File: config.mk
export PLATFORM = asap7
export DESIGN_NAME = yarp_mc_control
export DESIGN_NICKNAME = d
export VERILOG_FILES = /design/src/rtl/yarp_mc_control.sv
export SDC_FILE = /design/constraint.sdc
export NUM_CORES = 1
export LEC_CHECK = 0
export BUFFER_PORTS_ARGS = -buffer_cell BUFx4_ASAP7_75t_R
export CAP_MARGIN = 20
export CORE_ASPECT_RATIO = 1.75
export CORE_MARGIN = 1.2
export CORE_UTILIZATION = 30
export CORNER = TC
export CTS_BUF_LIST = BUFx4_ASAP7_75t_R
export CTS_CLUSTER_DIAMETER = 25
export DETAILED_ROUTE_END_ITERATION = 12
export SLEW_MARGIN = 15
export SYNTH_ARGS = -nofsm -noshare
export SYNTH_HDL_FRONTEND = slang
export SYNTH_SLANG_ARGS = --single-unit
File: constraint.sdc
# times in ps, capacitances in fF
create_clock -name clk -period 435 [get_ports clk]
set_clock_uncertainty 10 [all_clocks]
set_input_delay 21.75 -clock clk [delete_from_list [all_inputs] [get_ports clk]]
set_output_delay 21.75 -clock clk [all_outputs]
set_load 2 [all_outputs]
File: src/rtl/yarp_mc_control.sv
// Multi-cycle control FSM for the YARP core: FETCH/DECODE/EXEC/MEM/WB with a sticky TRAP state.
// Optional grant timeout enabled by defining YARP_MC_TIMEOUT_EN.
module yarp_mc_control #(
    parameter int unsigned TIMEOUT_CYCLES = 16,
    parameter int unsigned CNT_W          = 32
) (
    input  logic             clk,
    input  logic             reset,
    input  logic             is_r_type_i,
    input  logic             is_i_type_i,
    input  logic             is_s_type_i,
    input  logic             is_b_type_i,
    input  logic             is_u_type_i,
    input  logic             is_j_type_i,
    input  logic [2:0]       instr_funct3_i,
    input  logic             instr_funct7_bit5_i,
    input  logic [6:0]       instr_opcode_i,
    input  logic             branch_taken_i,
    output logic             instr_req_o,
    input  logic             instr_gnt_i,
    output logic             data_req_o,
    input  logic             data_gnt_i,
    output logic             pc_sel_o,
    output logic             op1sel_o,
    output logic             op2sel_o,
    output logic             data_wr_o,
    output logic             zero_extnd_o,
    output logic [3:0]       alu_func_o,
    output logic [1:0]       rf_wr_data_o,
    output logic [1:0]       data_byte_o,
    output logic             rf_wr_en_o,
    output logic             pc_wr_en_o,
    output logic             ir_wr_en_o,
    output logic [2:0]       state_o,
    output logic             fault_o,
    output logic [CNT_W-1:0] retire_cnt_o
);

    localparam logic [3:0] OP_ADD  = 4'd0;
    localparam logic [3:0] OP_SUB  = 4'd1;
    localparam logic [3:0] OP_SLL  = 4'd2;
    localparam logic [3:0] OP_SRL  = 4'd3;
    localparam logic [3:0] OP_SRA  = 4'd4;
    localparam logic [3:0] OP_OR   = 4'd5;
    localparam logic [3:0] OP_AND  = 4'd6;
    localparam logic [3:0] OP_XOR  = 4'd7;
    localparam logic [3:0] OP_SLTU = 4'd8;
    localparam logic [3:0] OP_SLT  = 4'd9;

    localparam logic [1:0] RF_ALU = 2'd0;
    localparam logic [1:0] RF_MEM = 2'd1;
    localparam logic [1:0] RF_IMM = 2'd2;
    localparam logic [1:0] RF_PC  = 2'd3;

    localparam logic [1:0] SZ_BYTE = 2'b00;
    localparam logic [1:0] SZ_HALF = 2'b01;
    localparam logic [1:0] SZ_WORD = 2'b11;

    localparam logic [6:0] OPC_LOAD  = 7'b0000011;
    localparam logic [6:0] OPC_JALR  = 7'b1100111;
    localparam logic [6:0] OPC_LUI   = 7'b0110111;

    typedef enum logic [2:0] {
        FETCH  = 3'd0,
        DECODE = 3'd1,
        EXEC   = 3'd2,
        MEM    = 3'd3,
        WB     = 3'd4,
        TRAP   = 3'd5
    } state_t;

    typedef struct packed {
        logic       pc_sel;
        logic       op1sel;
        logic       op2sel;
        logic [3:0] alu_func;
        logic [1:0] rf_wr_data;
        logic [1:0] data_byte;
        logic       data_wr;
        logic       zero_extnd;
        logic       is_load;
        logic       is_store;
        logic       is_branch;
    } ctrl_t;

    state_t           state;
    ctrl_t            ctrl;
    ctrl_t            ctrl_d;
    logic             illegal;
    logic             timeout;
    logic             show_ctrl;
    logic [CNT_W-1:0] retire_cnt;

    function automatic logic [3:0] alu_op(input logic [2:0] f3, input logic b5, input logic allow_sub);
        case (f3)
            3'b000:  return (allow_sub && b5) ? OP_SUB : OP_ADD;
            3'b001:  return OP_SLL;
            3'b010:  return OP_SLT;
            3'b011:  return OP_SLTU;
            3'b100:  return OP_XOR;
            3'b101:  return b5 ? OP_SRA : OP_SRL;
            3'b110:  return OP_OR;
            default: return OP_AND;
        endcase
    endfunction

    function automatic logic [1:0] mem_size(input logic [1:0] f3lo);
        case (f3lo)
            2'b00:   return SZ_BYTE;
            2'b01:   return SZ_HALF;
            default: return SZ_WORD;
        endcase
    endfunction

    always_comb begin
        ctrl_d  = '0;
        illegal = ($countones({is_r_type_i, is_i_type_i, is_s_type_i,
                               is_b_type_i, is_u_type_i, is_j_type_i}) != 1);
        if (is_r_type_i) begin
            ctrl_d.alu_func   = alu_op(instr_funct3_i, instr_funct7_bit5_i, 1'b1);
            ctrl_d.rf_wr_data = RF_ALU;
        end else if (is_i_type_i) begin
            ctrl_d.op2sel = 1'b1;
            if (instr_opcode_i == OPC_LOAD) begin
                ctrl_d.is_load    = 1'b1;
                ctrl_d.alu_func   = OP_ADD;
                ctrl_d.rf_wr_data = RF_MEM;
                ctrl_d.data_byte  = mem_size(instr_funct3_i[1:0]);
                ctrl_d.zero_extnd = instr_funct3_i[2];
                if (instr_funct3_i == 3'd3 || instr_funct3_i == 3'd6 || instr_funct3_i == 3'd7)
                    illegal = 1'b1;
            end else if (instr_opcode_i == OPC_JALR) begin
                ctrl_d.pc_sel     = 1'b1;
                ctrl_d.alu_func   = OP_ADD;
                ctrl_d.rf_wr_data = RF_PC;
            end else begin
                ctrl_d.alu_func   = alu_op(instr_funct3_i, instr_funct7_bit5_i, 1'b0);
                ctrl_d.rf_wr_data = RF_ALU;
            end
        end else if (is_s_type_i) begin
            ctrl_d.is_store  = 1'b1;
            ctrl_d.data_wr   = 1'b1;
            ctrl_d.op2sel    = 1'b1;
            ctrl_d.alu_func  = OP_ADD;
            ctrl_d.data_byte = mem_size(instr_funct3_i[1:0]);
            if (instr_funct3_i > 3'd2)
                illegal = 1'b1;
        end else if (is_b_type_i) begin
            ctrl_d.is_branch = 1'b1;
            ctrl_d.op1sel    = 1'b1;
            ctrl_d.op2sel    = 1'b1;
            ctrl_d.alu_func  = OP_ADD;
        end else if (is_u_type_i) begin
            ctrl_d.op2sel = 1'b1;
            ctrl_d.alu_func = OP_ADD;
            if (instr_opcode_i == OPC_LUI) begin
                ctrl_d.rf_wr_data = RF_IMM;
            end else begin
                ctrl_d.op1sel     = 1'b1;
                ctrl_d.rf_wr_data = RF_ALU;
            end
        end else if (is_j_type_i) begin
            ctrl_d.pc_sel     = 1'b1;
            ctrl_d.op1sel     = 1'b1;
            ctrl_d.op2sel     = 1'b1;
            ctrl_d.alu_func   = OP_ADD;
            ctrl_d.rf_wr_data = RF_PC;
        end
    end

`ifdef YARP_MC_TIMEOUT_EN
    localparam int unsigned WAIT_W = (TIMEOUT_CYCLES > 1) ? $clog2(TIMEOUT_CYCLES) : 1;
    logic [WAIT_W-1:0] wait_cnt;

    // Counter is zero on every entry to FETCH/MEM because any non-waiting cycle clears it.
    always_ff @(posedge clk) begin
        if (reset)
            wait_cnt <= '0;
        else if ((state == FETCH && !instr_gnt_i) || (state == MEM && !data_gnt_i))
            wait_cnt <= wait_cnt + 1'b1;
        else
            wait_cnt <= '0;
    end

    assign timeout = (wait_cnt == WAIT_W'(TIMEOUT_CYCLES - 1));
`else
    assign timeout = 1'b0;
`endif

    // Every output is forced low during reset so an aborted instruction writes nothing.
    assign show_ctrl    = !reset && (state == EXEC || state == MEM || state == WB);
    assign instr_req_o  = !reset && state == FETCH;
    assign ir_wr_en_o   = instr_req_o && instr_gnt_i;
    assign data_req_o   = !reset && state == MEM;
    assign rf_wr_en_o   = !reset && state == WB;
    assign pc_wr_en_o   = !reset && (state == WB
                                     || (state == EXEC && ctrl.is_branch)
                                     || (state == MEM && data_gnt_i && ctrl.is_store));
    assign pc_sel_o     = show_ctrl && (ctrl.is_branch ? (state == EXEC && branch_taken_i) : ctrl.pc_sel);
    assign op1sel_o     = show_ctrl && ctrl.op1sel;
    assign op2sel_o     = show_ctrl && ctrl.op2sel;
    assign data_wr_o    = show_ctrl && ctrl.data_wr;
    assign zero_extnd_o = show_ctrl && ctrl.zero_extnd;
    assign alu_func_o   = show_ctrl ? ctrl.alu_func   : 4'd0;
    assign rf_wr_data_o = show_ctrl ? ctrl.rf_wr_data : 2'd0;
    assign data_byte_o  = show_ctrl ? ctrl.data_byte  : 2'd0;
    assign state_o      = state;
    assign fault_o      = !reset && state == TRAP;
    assign retire_cnt_o = retire_cnt;

    always_ff @(posedge clk) begin
        if (reset) begin
            state      <= FETCH;
            ctrl       <= '0;
            retire_cnt <= '0;
        end else begin
            if (pc_wr_en_o)
                retire_cnt <= retire_cnt + CNT_W'(1);
            case (state)
                FETCH: begin
                    if (instr_gnt_i)
                        state <= DECODE;
                    else if (timeout)
                        state <= TRAP;
                end
                DECODE: begin
                    if (illegal) begin
                        state <= TRAP;
                    end else begin
                        ctrl  <= ctrl_d;
                        state <= EXEC;
                    end
                end
                EXEC: begin
                    if (ctrl.is_load || ctrl.is_store) begin
                        state <= MEM;
                    end else if (ctrl.is_branch) begin
                        ctrl  <= '0;
                        state <= FETCH;
                    end else begin
                        state <= WB;
                    end
                end
                MEM: begin
                    if (data_gnt_i) begin
                        if (ctrl.is_store) begin
                            ctrl  <= '0;
                            state <= FETCH;
                        end else begin
                            state <= WB;
                        end
                    end else if (timeout) begin
                        ctrl  <= '0;
                        state <= TRAP;
                    end
                end
                WB: begin
                    ctrl  <= '0;
                    state <= FETCH;
                end
                default: state <= TRAP;
            endcase
        end
    end

endmodule
==> flow_results.xml, run 1 <==
<?xml version="1.0" encoding="UTF-8"?>
<metrics>
  <group name="status">
    <metric name="status" unit="">finished clean</metric>
  </group>
  <group name="detailed_routing">
    <metric name="m4RoutedLength" unit="um">58</metric>
    <metric name="antenna_left" unit="">0</metric>
    <metric name="detail_route.first_pass.iterations" unit="">4</metric>
    <metric name="route.detailed.drc" unit="">0</metric>
    <metric name="top_layer_used" unit="">M5</metric>
    <metric name="wl_per_cell" unit="um">1.69</metric>
    <metric name="wirelength_m2" unit="um">335</metric>
    <metric name="drt-vias-per-instance" unit="">5.96</metric>
    <metric name="vias" unit="">3388</metric>
    <metric name="drt-total-wl" unit="um">961</metric>
    <metric name="number_of_drc_markers_in_iteration_0" unit="">105</metric>
    <metric name="detailed_routed_wire_length_on_m3" unit="um">528</metric>
  </group>
  <group name="final_layout">
    <metric name="share_of_cells_above_drive_strength_1" unit="%">34.2</metric>
    <metric name="finalCoreUtilization" unit="%">38.1</metric>
    <metric name="num-nets-final" unit="">471</metric>
    <metric name="flow.area_growth_from_synthesis" unit="%">24.5</metric>
    <metric name="layoutNonFillerInstCount" unit="">568</metric>
    <metric name="antennaDiodeCount" unit="">0</metric>
  </group>
  <group name="sta">
    <metric name="relSlewSlack" unit="%">61.6</metric>
    <metric name="slew_violations" unit="">0</metric>
    <metric name="final-hold-violation-count" unit="">0</metric>
    <metric name="timing.setup.tns" unit="ps">0</metric>
    <metric name="final-setup-viol-count" unit="">0</metric>
    <metric name="period_needed" unit="ps">401</metric>
    <metric name="worst_pin_slew" unit="ps">123</metric>
    <metric name="rsz0062_at_grt" unit="">false</metric>
    <metric name="final.period_utilization" unit="%">92.2</metric>
    <metric name="clock.fmax" unit="MHz">2490</metric>
  </group>
  <group name="power_and_ir_drop">
    <metric name="peakVddDrop" unit="mV">1.65</metric>
    <metric name="power_per_cell_area" unit="mW/mm^2">5380</metric>
    <metric name="power" unit="uW">298</metric>
    <metric name="cellLeakagePower" unit="uW">0.0550</metric>
  </group>
  <group name="die">
    <metric name="fp.coreArea" unit="um^2">145</metric>
    <metric name="die_height" unit="um">18.5</metric>
    <metric name="fp-row-count" unit="">59</metric>
    <metric name="start_util" unit="%">30.6</metric>
    <metric name="die-area" unit="um^2">215</metric>
    <metric name="num_io_pins" unit="">76</metric>
    <metric name="dieWidth" unit="um">11.6</metric>
  </group>
  <group name="critical_path">
    <metric name="worstPathMaxFanout" unit="">8</metric>
    <metric name="timing.rr.end" unit="">retire_cnt_o[28]$_SDFFE_PP0P_</metric>
    <metric name="crit_path_start" unit="">retire_cnt_o[14]$_SDFFE_PP0P_</metric>
    <metric name="timing.critical_path.arrival" unit="ps">438</metric>
    <metric name="crit_path_start_kind" unit="">register</metric>
    <metric name="rrSetupSlack" unit="ps">34</metric>
    <metric name="worst_ep_required_time" unit="ps">472</metric>
    <metric name="rr_startpoint" unit="">retire_cnt_o[14]$_SDFFE_PP0P_</metric>
    <metric name="timing.critical_path.to_type" unit="">register</metric>
    <metric name="reg2reg_depth" unit="">7</metric>
    <metric name="type_of_the_worst_setup_path" unit="">reg2reg</metric>
  </group>
  <group name="global_routing">
    <metric name="grt_usage" unit="%">5.57</metric>
    <metric name="gr-total-overflow" unit="">0</metric>
    <metric name="pin_count_of_the_biggest_net_entering_global_routing" unit="">31</metric>
    <metric name="vias_in_the_first_global_route" unit="">3398</metric>
    <metric name="global_route_wire_length_before_repair" unit="um">1590</metric>
  </group>
  <group name="synthesis">
    <metric name="synth-adder-area-share" unit="%">0.295</metric>
    <metric name="synth_comb_area_leader" unit="">simple AND/OR/NAND/NOR gates</metric>
    <metric name="ys.flop_type" unit="">DFFHQNx1_ASAP7_75t_R</metric>
    <metric name="dominant_cell_by_count_in_the_synthesized_netlist" unit="">INVx1_ASAP7_75t_R</metric>
    <metric name="synth.largest_area_cell" unit="">DFFHQNx1_ASAP7_75t_R</metric>
    <metric name="synthesized_area_fraction_occupied_by_ao_oa_aoi_and_oai_cells" unit="%">15.8</metric>
    <metric name="seq_area_frac_synth" unit="%">33.4</metric>
    <metric name="synth_xor_xnor_area_share" unit="%">6.16</metric>
    <metric name="post_synth_main_area_contributors" unit="">DFFHQNx1_ASAP7_75t_R 33%, NOR2x1_ASAP7_75t_R 6.9%, OR3x1_ASAP7_75t_R 5.9%</metric>
    <metric name="synth_nets" unit="">402</metric>
    <metric name="post_synth_num_cell_types" unit="">31</metric>
    <metric name="yosys.area.top_type_share" unit="%">33.4</metric>
    <metric name="post_synth_inst_count" unit="">380</metric>
    <metric name="yosys_warnings" unit="">1</metric>
    <metric name="ys_async_rst_share" unit="%">0</metric>
    <metric name="synth.cells.most_frequent" unit="">58 x INVx1_ASAP7_75t_R, 51 x DFFHQNx1_ASAP7_75t_R, 35 x NOR2x1_ASAP7_75t_R, 30 x OR3x1_ASAP7_75t_R, 26 x AND3x1_ASAP7_75t_R</metric>
    <metric name="ys_ff_latch" unit="">51</metric>
    <metric name="synth_simple_gate_area_share" unit="%">34.7</metric>
    <metric name="cell_area_after_technology_mapping" unit="um^2">44.5</metric>
    <metric name="syn-mean-instance-area" unit="um^2">0.117</metric>
  </group>
  <group name="place">
    <metric name="io_buffer_count" unit="">75</metric>
    <metric name="gp_congestion" unit="">0.534</metric>
    <metric name="place_hpwl" unit="um">784</metric>
    <metric name="placed_cells" unit="">558</metric>
  </group>
  <group name="clock_network">
    <metric name="cts.reportedPaths.clkPinSlew" unit="ps">30</metric>
    <metric name="clock_buffers_created_by_tritoncts" unit="">5</metric>
    <metric name="ctsResizeCount" unit="">0</metric>
    <metric name="clockBufferDepth" unit="">2</metric>
    <metric name="worstSkewPairLatency" unit="ps">60</metric>
    <metric name="cts_tree" unit="">built</metric>
    <metric name="cts.sink_count" unit="">51</metric>
    <metric name="ctsRootBufferMaster" unit="">BUFx4_ASAP7_75t_R</metric>
    <metric name="cts-htree-levels" unit="">2</metric>
  </group>
  <group name="min_path">
    <metric name="min_to" unit="">ctrl[3]$_SDFFE_PP0P_</metric>
    <metric name="class_of_the_tightest_hold_or_removal_check" unit="">in2reg</metric>
    <metric name="hold-path-cell-count" unit="">3</metric>
    <metric name="worstHoldStart" unit="">instr_funct3_i[2]</metric>
  </group>
  <group name="flow_run">
    <metric name="timing.max_cap.violations" unit="">0</metric>
  </group>
</metrics>
[timing repair]
item,CTS,global route
hold buffers,1,1
endpoints found under the hold margin,1,1
setup buffers,0,0
[how the worst max path moves through the flow]
stage	cells past startpoint	endpoint	slack, ps
floorplan	9	retire_cnt_o[26]$_SDFFE_PP0P_	49
global placement	7	ctrl[9]$_SDFFE_PP0P_	43
detailed placement	7	retire_cnt_o[27]$_SDFFE_PP0P_	37
CTS	7	retire_cnt_o[27]$_SDFFE_PP0P_	35
global route	7	retire_cnt_o[28]$_SDFFE_PP0P_	23
finish	7	retire_cnt_o[28]$_SDFFE_PP0P_	34
[metal layers]
metal | up-vias | GRT usage [%]
M7 | - | 0
M6 | 0 | 0
M5 | 0 | 1.92
M4 | 43 | 1.67
M3 | 146 | 12.9
M2 | 1779 | 10.3
M1 | 1420 | -
[registers in the layout, indices dropped and copies added (netlist names)]
| register | count |
|---|---|
| retire_cnt_o | 32 |
| ctrl | 16 |
| state_o | 3 |
[critical path: stages (launching register included)]
cell	delay (ps)
DFFHQNx1_ASAP7_75t_R	72
OR3x1_ASAP7_75t_R	47
OR3x1_ASAP7_75t_R	43
OR3x1_ASAP7_75t_R	44
OR4x1_ASAP7_75t_R	52
OR4x1_ASAP7_75t_R	69
OAI21x1_ASAP7_75t_R	20
AND3x2_ASAP7_75t_R	29
[kinds of logic after synthesis]
group,after synthesis
AOI/OAI and AO/OA,65
buffers and inverters,81
adders and majority gates,1
and+or+nand+nor,165
DFF,51
xor gates and xnor gates,17
[layout by cell type, fill, tap and decap left out]
cell type	netlist	final
NAND2x1_ASAP7_75t_R	5	5
OR5x1_ASAP7_75t_R	5	5
XNOR2x2_ASAP7_75t_R	14	14
AO22x1_ASAP7_75t_R	4	4
NOR3x1_ASAP7_75t_R	2	2
XOR2x2_ASAP7_75t_R	2	2
MAJx2_ASAP7_75t_R	1	1
BUFx4_ASAP7_75t_R	0	80
AND2x2_ASAP7_75t_R	18	18
BUFx2_ASAP7_75t_R	20	2
INVx5_ASAP7_75t_R	0	1
BUFx3_ASAP7_75t_R	1	7
OAI21x1_ASAP7_75t_R	19	19
AND5x1_ASAP7_75t_R	5	5
AND4x1_ASAP7_75t_R	11	11
INVx2_ASAP7_75t_R	1	2
AO21x1_ASAP7_75t_R	20	20
OR3x1_ASAP7_75t_R	30	30
AOI21x1_ASAP7_75t_R	4	4
AOI211x1_ASAP7_75t_R	2	2
OR4x1_ASAP7_75t_R	15	15
AND3x1_ASAP7_75t_R	26	26
OR2x2_ASAP7_75t_R	8	8
NAND3x1_ASAP7_75t_R	2	2
OA21x2_ASAP7_75t_R	9	9
INVx4_ASAP7_75t_R	0	1
AND3x2_ASAP7_75t_R	3	3
NOR2x1_ASAP7_75t_R	35	35
INVx1_ASAP7_75t_R	58	58
XNOR2x1_ASAP7_75t_R	1	1
DFFHQNx1_ASAP7_75t_R	51	51
OA211x2_ASAP7_75t_R	6	6
AO32x1_ASAP7_75t_R	1	1
[stage by stage]
stage / setup slack, ps / hold slack, ps / instance area (um^2)
global route: 22.6 / 1.82 / 55.4
global placement: 42.7 / 58.8 / 54.5
CTS: 34.9 / 0.830 / 55.4
floorplan: 49.0 / 39.8 / 44.5
detailed placement: 37.0 / 59.7 / 54.5
finish: 34.0 / 3.63 / 55.4
[final cells by class]
class                           instances  area [um^2]
Sequential cell                        51         14.9
Clock inverter                          3        0.248
Inverter                               59         2.60
Multi-Input combinational cell        248         25.4
Timing Repair Buffer                   84         8.41
Clock buffer                            5        0.510
Fill cell                             769         89.9
Tap cell                              118         3.44
[report_power, final]
part           switching, uW  total, uW  internal (uW)
logic                   40.5       73.0           32.4
clock network           47.7       71.9           24.2
registers               6.82        153            147
total                   95.0        298            203
Power figures use the tool's default switching activity.
==> run 2, diff against run 1 <==
--- a/config.mk
+++ b/config.mk
@@ -9,12 +9,14 @@
 export CAP_MARGIN = 20
 export CORE_ASPECT_RATIO = 1.75
 export CORE_MARGIN = 1.2
-export CORE_UTILIZATION = 30
+export CORE_UTILIZATION = 55
 export CORNER = TC
 export CTS_BUF_LIST = BUFx4_ASAP7_75t_R
 export CTS_CLUSTER_DIAMETER = 25
 export DETAILED_ROUTE_END_ITERATION = 12
-export SLEW_MARGIN = 15
+export MAX_ROUTING_LAYER = M5
+export PLACE_DENSITY = 0.81
+export SLEW_MARGIN = 20
 export SYNTH_ARGS = -nofsm -noshare
 export SYNTH_HDL_FRONTEND = slang
 export SYNTH_SLANG_ARGS = --single-unit
==> run 2 against run 1 <==
Against the previous run: maximum frequency increased by 0.71%; critical path depth increased by 1; power decreased by 1.5%; setup slack improved by 2.8 ps; sequential share of layout area increased by 0.58 points; first-iteration DRC count decreased by 26%; utilization increased by 31 points; flip-flop and latch count unchanged; die area decreased by 39%; non-clock buffer count decreased by 3.
==> flow_results.xml, run 2 (synthesis gave the netlist of run 1 again) <==
<?xml version="1.0" encoding="UTF-8"?>
<metrics>
  <group name="status">
    <metric name="status" unit="">finished clean</metric>
  </group>
  <group name="die">
    <metric name="dieWidth" unit="um">9.20</metric>
    <metric name="num_io_pins" unit="">76</metric>
    <metric name="start_util" unit="%">56.8</metric>
    <metric name="fp.coreArea" unit="um^2">78.4</metric>
    <metric name="die_height" unit="um">14.3</metric>
    <metric name="fp-row-count" unit="">43</metric>
    <metric name="die-area" unit="um^2">132</metric>
  </group>
  <group name="critical_path">
    <metric name="path_cells" unit="">OR4x1, OR3x1, OR5x1, OR4x1, BUFx6f, OR3x1, OAI21x1, AND3x1</metric>
    <metric name="crit_path_start_kind" unit="">register</metric>
    <metric name="worstPathMaxFanout" unit="">16</metric>
    <metric name="critical_path.n_buffers_inverters" unit="">1</metric>
    <metric name="rrSetupSlack" unit="ps">37</metric>
    <metric name="worst_path_max_delay_cell" unit="">DFFHQNx1_ASAP7_75t_R</metric>
    <metric name="cp_slowest_stage_delay" unit="ps">67</metric>
    <metric name="timing.critical_path.to_type" unit="">register</metric>
    <metric name="worst_ep_required_time" unit="ps">473</metric>
    <metric name="timing.critical_path.arrival" unit="ps">436</metric>
    <metric name="critical_path.top_delay_family" unit="">simple AND/OR/NAND/NOR gates</metric>
    <metric name="type_of_the_worst_setup_path" unit="">reg2reg</metric>
  </group>
  <group name="final_layout">
    <metric name="share_of_cells_above_drive_strength_1" unit="%">33.8</metric>
    <metric name="finalCoreUtilization" unit="%">69.2</metric>
    <metric name="final_cell_mix" unit="">80 x BUFx4_ASAP7_75t_R, 58 x INVx1_ASAP7_75t_R, 51 x DFFHQNx1_ASAP7_75t_R</metric>
    <metric name="num-nets-final" unit="">468</metric>
    <metric name="cell_area_after_layout" unit="um^2">54.3</metric>
    <metric name="antennaDiodeCount" unit="">0</metric>
    <metric name="largest_register_ffs" unit="">32</metric>
    <metric name="flow.area_growth_from_synthesis" unit="%">21.9</metric>
    <metric name="most_frequent_standard_cell_in_the_layout_excluding_fill_and_tap_cells" unit="">BUFx4_ASAP7_75t_R</metric>
  </group>
  <group name="clock_network">
    <metric name="ctsResizeCount" unit="">0</metric>
    <metric name="ctsRootBufferMaster" unit="">BUFx4_ASAP7_75t_R</metric>
    <metric name="cts_tree" unit="">built</metric>
    <metric name="cts_hold_repair.buffers" unit="">0</metric>
    <metric name="clock_buffers_created_by_tritoncts" unit="">5</metric>
    <metric name="cts-htree-levels" unit="">2</metric>
    <metric name="post_cts_setup_inserts" unit="">0</metric>
    <metric name="worstSkewPairLatency" unit="ps">59</metric>
    <metric name="cts.reportedPaths.clkPinSlew" unit="ps">27</metric>
    <metric name="clockBufferDepth" unit="">2</metric>
    <metric name="cts.sink_count" unit="">51</metric>
  </group>
  <group name="sta">
    <metric name="final-hold-violation-count" unit="">0</metric>
    <metric name="period_needed" unit="ps">398</metric>
    <metric name="slew_violations" unit="">0</metric>
    <metric name="timing.setup.tns" unit="ps">0</metric>
    <metric name="relSlewSlack" unit="%">61.1</metric>
    <metric name="whs" unit="ps">5.48</metric>
    <metric name="rsz0062_at_grt" unit="">false</metric>
    <metric name="final-setup-viol-count" unit="">0</metric>
    <metric name="final.period_utilization" unit="%">91.5</metric>
    <metric name="clock.fmax" unit="MHz">2510</metric>
    <metric name="worst_pin_slew" unit="ps">124</metric>
  </group>
  <group name="detailed_routing">
    <metric name="drt-vias-per-instance" unit="">6.33</metric>
    <metric name="route.detailed.drc" unit="">0</metric>
    <metric name="drt-total-wl" unit="um">859</metric>
    <metric name="detail_route.first_pass.iterations" unit="">4</metric>
    <metric name="vias" unit="">3372</metric>
    <metric name="number_of_drc_markers_in_iteration_0" unit="">78</metric>
    <metric name="wl_per_cell" unit="um">1.61</metric>
    <metric name="antenna_left" unit="">0</metric>
  </group>
  <group name="global_routing">
    <metric name="global_route_wire_length_before_repair" unit="um">1440</metric>
    <metric name="pin_count_of_the_biggest_net_entering_global_routing" unit="">32</metric>
    <metric name="grt_usage" unit="%">10.5</metric>
    <metric name="vias_in_the_first_global_route" unit="">3295</metric>
    <metric name="gr-total-overflow" unit="">0</metric>
  </group>
  <group name="flow_run">
    <metric name="timing.max_cap.violations" unit="">0</metric>
  </group>
  <group name="power_and_ir_drop">
    <metric name="cellLeakagePower" unit="uW">0.0545</metric>
    <metric name="peakVddDrop" unit="mV">1.78</metric>
    <metric name="power" unit="uW">294</metric>
    <metric name="power_per_cell_area" unit="mW/mm^2">5420</metric>
  </group>
  <group name="min_path">
    <metric name="class_of_the_tightest_hold_or_removal_check" unit="">in2reg</metric>
  </group>
  <group name="place">
    <metric name="io_buffer_count" unit="">75</metric>
    <metric name="dpl-instance-area" unit="um^2">53.5</metric>
    <metric name="place_hpwl" unit="um">696</metric>
    <metric name="gp_congestion" unit="">0.566</metric>
  </group>
</metrics>
## run 2: cell types whose count changed in the layout (fill, tap and decap cells not counted), sizes merged
cell	delta
BUF	-3
## run 2: path summary, 6_finish.rpt
path	from	endpoint	cells past startpoint
max	retire_cnt_o[3]$_SDFFE_PP0P_	retire_cnt_o[30]$_SDFFE_PP0P_	8
min	instr_funct3_i[2]	ctrl[3]$_SDFFE_PP0P_	3
max reg2reg	retire_cnt_o[3]$_SDFFE_PP0P_	retire_cnt_o[30]$_SDFFE_PP0P_	8
min reg2reg	retire_cnt_o[10]$_SDFFE_PP0P_	retire_cnt_o[10]$_SDFFE_PP0P_	1
## run 2: worst reg2reg max path: stages, from the launching register on
cell and delay [ps]:
DFFHQNx1_ASAP7_75t_R 67, OR4x1_ASAP7_75t_R 52, OR3x1_ASAP7_75t_R 38, OR5x1_ASAP7_75t_R 49, OR4x1_ASAP7_75t_R 49, BUFx6f_ASAP7_75t_R 30
OR3x1_ASAP7_75t_R 47, OAI21x1_ASAP7_75t_R 20, AND3x1_ASAP7_75t_R 26
## run 2: layer usage
| layer | wire length (um) | global-route usage [%] | vias up | share of wire, % |
|---|---|---|---|---|
| M3 | 473 | 18.6 | 144 | 55 |
| M1 | - | - | 1413 | - |
| M6 | 0 | - | 0 | 0 |
| M5 | 46 | 3.85 | 0 | 5.4 |
| M4 | 46 | 2.04 | 46 | 5.4 |
| M2 | 292 | 14.3 | 1769 | 34 |
| M7 | 0 | - | - | 0 |
## run 2: cell type report
cell class,count,area [um^2]
Inverter,59,2.60
Clock inverter,3,0.190
Sequential cell,51,14.9
Multi-Input combinational cell,248,25.4
Clock buffer,5,0.510
Timing Repair Buffer,81,8.22
Fill cell,440,24.1
Tap cell,86,2.51
## run 2: report_power, final
group          total [uW]  switching [uW]  internal (uW)
clock                67.9            44.7           23.2
combinational        74.6            42.0           32.6
sequential            151            4.87            147
total                 294            91.6            202
## run 2: per-stage QoR
step,std cells,worst slack [ps]
after detailed placement,524,37.1
final,533,36.8
after global routing,533,27.5
after CTS,532,37.3
after floorplan,380,49.0
after global placement,524,42.7
==> run 3, diff against run 2 <==
--- a/config.mk
+++ b/config.mk
@@ -15,7 +15,7 @@
 export CTS_CLUSTER_DIAMETER = 25
 export DETAILED_ROUTE_END_ITERATION = 12
 export MAX_ROUTING_LAYER = M5
-export PLACE_DENSITY = 0.81
+export PLACE_DENSITY = 0.8
 export SLEW_MARGIN = 20
 export SYNTH_ARGS = -nofsm -noshare
 export SYNTH_HDL_FRONTEND = slang
==> run 3 against run 2 <==
Against the previous run: sequential power barely moved; register-to-register slack about the same; die area unchanged; wire length rose by 2.4%; via count shrank 0.65%; non-clock buffer count unchanged; combinational power fell by 0.5%; cell count did not move; largest cell class unchanged; largest power group unchanged; highest routed layer unchanged.
==> flow_results.xml, run 3 (synthesis gave the netlist of run 1 again) <==
<?xml version="1.0" encoding="UTF-8"?>
<metrics>
  <group name="clock_network">
    <metric name="cts-htree-levels" unit="">2</metric>
    <metric name="ctsResizeCount" unit="">0</metric>
    <metric name="cts_hold_repair.buffers" unit="">0</metric>
    <metric name="worstSkewPairLatency" unit="ps">59</metric>
    <metric name="cts_tree" unit="">built</metric>
    <metric name="clockBufferDepth" unit="">2</metric>
    <metric name="cts.reportedPaths.clkPinSlew" unit="ps">27</metric>
    <metric name="ctsRootBufferMaster" unit="">BUFx4_ASAP7_75t_R</metric>
    <metric name="post_cts_setup_inserts" unit="">0</metric>
    <metric name="cts.sink_count" unit="">51</metric>
    <metric name="clock_buffers_created_by_tritoncts" unit="">5</metric>
  </group>
  <group name="critical_path">
    <metric name="type_of_the_worst_setup_path" unit="">reg2reg</metric>
    <metric name="reg2reg_depth" unit="">8</metric>
    <metric name="rr_startpoint" unit="">retire_cnt_o[3]$_SDFFE_PP0P_</metric>
    <metric name="worst_ep_required_time" unit="ps">472</metric>
    <metric name="critical_path.top_delay_family" unit="">simple AND/OR/NAND/NOR gates</metric>
    <metric name="timing.critical_path.arrival" unit="ps">436</metric>
    <metric name="critical_path.n_buffers_inverters" unit="">1</metric>
    <metric name="rrSetupSlack" unit="ps">37</metric>
    <metric name="worst_path_max_delay_cell" unit="">DFFHQNx1_ASAP7_75t_R</metric>
    <metric name="timing.rr.end" unit="">retire_cnt_o[30]$_SDFFE_PP0P_</metric>
    <metric name="path_cells" unit="">OR4x1, OR3x1, OR5x1, OR4x1, BUFx6f, OR3x1, OAI21x1, AND3x1</metric>
    <metric name="worstPathMaxFanout" unit="">16</metric>
    <metric name="timing.critical_path.to_type" unit="">register</metric>
    <metric name="cp_slowest_stage_delay" unit="ps">67</metric>
    <metric name="crit_path_start_kind" unit="">register</metric>
  </group>
  <group name="detailed_routing">
    <metric name="number_of_drc_markers_in_iteration_0" unit="">30</metric>
    <metric name="drt-vias-per-instance" unit="">6.29</metric>
    <metric name="detail_route.first_pass.iterations" unit="">3</metric>
    <metric name="wl_per_cell" unit="um">1.65</metric>
    <metric name="drt-total-wl" unit="um">880</metric>
    <metric name="vias" unit="">3350</metric>
    <metric name="antenna_left" unit="">0</metric>
    <metric name="route.detailed.drc" unit="">0</metric>
  </group>
  <group name="sta">
    <metric name="period_needed" unit="ps">398</metric>
    <metric name="final-setup-viol-count" unit="">0</metric>
    <metric name="relSlewSlack" unit="%">60.3</metric>
    <metric name="slew_violations" unit="">0</metric>
    <metric name="worst_pin_slew" unit="ps">127</metric>
    <metric name="final.period_utilization" unit="%">91.6</metric>
    <metric name="rsz0062_at_grt" unit="">false</metric>
    <metric name="timing.setup.tns" unit="ps">0</metric>
    <metric name="final-hold-violation-count" unit="">0</metric>
    <metric name="clock.fmax" unit="MHz">2510</metric>
  </group>
  <group name="status">
    <metric name="status" unit="">finished clean</metric>
  </group>
  <group name="global_routing">
    <metric name="pin_count_of_the_biggest_net_entering_global_routing" unit="">36</metric>
    <metric name="global_route_wire_length_before_repair" unit="um">1500</metric>
    <metric name="gr-total-overflow" unit="">0</metric>
    <metric name="grt_usage" unit="%">11.0</metric>
    <metric name="vias_in_the_first_global_route" unit="">3391</metric>
  </group>
  <group name="power_and_ir_drop">
    <metric name="cellLeakagePower" unit="uW">0.0548</metric>
    <metric name="peakVddDrop" unit="mV">2.00</metric>
    <metric name="power" unit="uW">299</metric>
    <metric name="power_per_cell_area" unit="mW/mm^2">5500</metric>
  </group>
  <group name="die">
    <metric name="dieWidth" unit="um">9.20</metric>
    <metric name="start_util" unit="%">56.8</metric>
    <metric name="fp-row-count" unit="">43</metric>
    <metric name="die-area" unit="um^2">132</metric>
    <metric name="num_io_pins" unit="">76</metric>
    <metric name="fp.coreArea" unit="um^2">78.4</metric>
    <metric name="die_height" unit="um">14.3</metric>
  </group>
  <group name="place">
    <metric name="place_hpwl" unit="um">712</metric>
    <metric name="io_buffer_count" unit="">75</metric>
    <metric name="dpl-instance-area" unit="um^2">53.6</metric>
    <metric name="gp_congestion" unit="">0.563</metric>
  </group>
  <group name="final_layout">
    <metric name="final_cell_mix" unit="">82 x BUFx4_ASAP7_75t_R, 58 x INVx1_ASAP7_75t_R, 51 x DFFHQNx1_ASAP7_75t_R</metric>
    <metric name="flow.area_growth_from_synthesis" unit="%">22.1</metric>
    <metric name="num-fill-cells" unit="">447</metric>
    <metric name="share_of_cells_above_drive_strength_1" unit="%">33.8</metric>
    <metric name="num-nets-final" unit="">468</metric>
    <metric name="antennaDiodeCount" unit="">0</metric>
    <metric name="most_frequent_standard_cell_in_the_layout_excluding_fill_and_tap_cells" unit="">BUFx4_ASAP7_75t_R</metric>
    <metric name="largest_register_ffs" unit="">32</metric>
    <metric name="cell_area_after_layout" unit="um^2">54.3</metric>
  </group>
  <group name="flow_run">
    <metric name="timing.max_cap.violations" unit="">0</metric>
  </group>
  <group name="min_path">
    <metric name="min_to" unit="">ctrl[6]$_SDFFE_PP0P_</metric>
    <metric name="class_of_the_tightest_hold_or_removal_check" unit="">in2reg</metric>
    <metric name="worstHoldStart" unit="">instr_funct3_i[1]</metric>
    <metric name="hold-path-cell-count" unit="">3</metric>
  </group>
</metrics>
[run 3: changes by cell type in the layout (fill, tap and decap cells not counted)]
cell               change
BUFx4_ASAP7_75t_R      +2
BUFx2_ASAP7_75t_R      -1
BUFx3_ASAP7_75t_R      +1
INVx2_ASAP7_75t_R      -1
INVx3_ASAP7_75t_R      -1
[run 3: final cells by class]
| type | instances | area [um^2] | area share, % |
|---|---|---|---|
| clock buffer | 7 | 0.714 | 1.31 |
| clock inverter | 1 | 0.0583 | 0.107 |
| inverter | 59 | 2.60 | 4.78 |
| multi-input combinational | 248 | 25.4 | 46.7 |
| sequential | 51 | 14.9 | 27.4 |
| tap | 86 | 2.51 | 4.61 |
| timing repair buffer | 81 | 8.24 | 15.2 |
[run 3: routing by layer]
layer,global-route usage [%],up-vias,wire [um]
M7,-,-,0
M2,15.6,1756,297
M3,19.5,135,500
M6,-,0,0
M4,1.74,46,37
M5,3.58,0,44
M1,-,1413,-
[run 3: how the worst max path moves through the flow]
stage | startpoint | end | slack [ps] | depth (start not counted)
2_1_floorplan | retire_cnt_o[3]$_SDFFE_PP0P_ | retire_cnt_o[26]$_SDFFE_PP0P_ | 49 | 9
3_3_place_gp | retire_cnt_o[3]$_SDFFE_PP0P_ | retire_cnt_o[30]$_SDFFE_PP0P_ | 42 | 8
3_5_place_dp | retire_cnt_o[3]$_SDFFE_PP0P_ | retire_cnt_o[30]$_SDFFE_PP0P_ | 35 | 8
4_1_cts | retire_cnt_o[3]$_SDFFE_PP0P_ | retire_cnt_o[30]$_SDFFE_PP0P_ | 35 | 8
5_1_grt | retire_cnt_o[3]$_SDFFE_PP0P_ | retire_cnt_o[30]$_SDFFE_PP0P_ | 24 | 8
6_report | retire_cnt_o[3]$_SDFFE_PP0P_ | retire_cnt_o[30]$_SDFFE_PP0P_ | 37 | 8
[run 3: metrics by stage]
stage / hold WS, ps / std cells / util [%] / worst slack, ps
global route: 1.19 / 533 / 69.3 / 24.3
global placement: 58.9 / 525 / 68.4 / 42.4
CTS: 0.0733 / 533 / 69.3 / 35.4
detailed placement: 60.1 / 525 / 68.4 / 35.2
finish: 1.87 / 533 / 69.3 / 36.8
floorplan: 39.8 / 380 / - / 49.0
[run 3: tightest hold or removal path: cells and delay by family]
family / cells / cell delay, ps
compound gates: 1 / 17
buf+inv: 1 / 27
simple gates: 1 / 18
[run 3: power by group]
group          total, uW  internal (uW)  switching [uW]
Clock               72.9           29.7            43.2
Combinational       74.2           32.6            41.5
Sequential           152            147            5.28
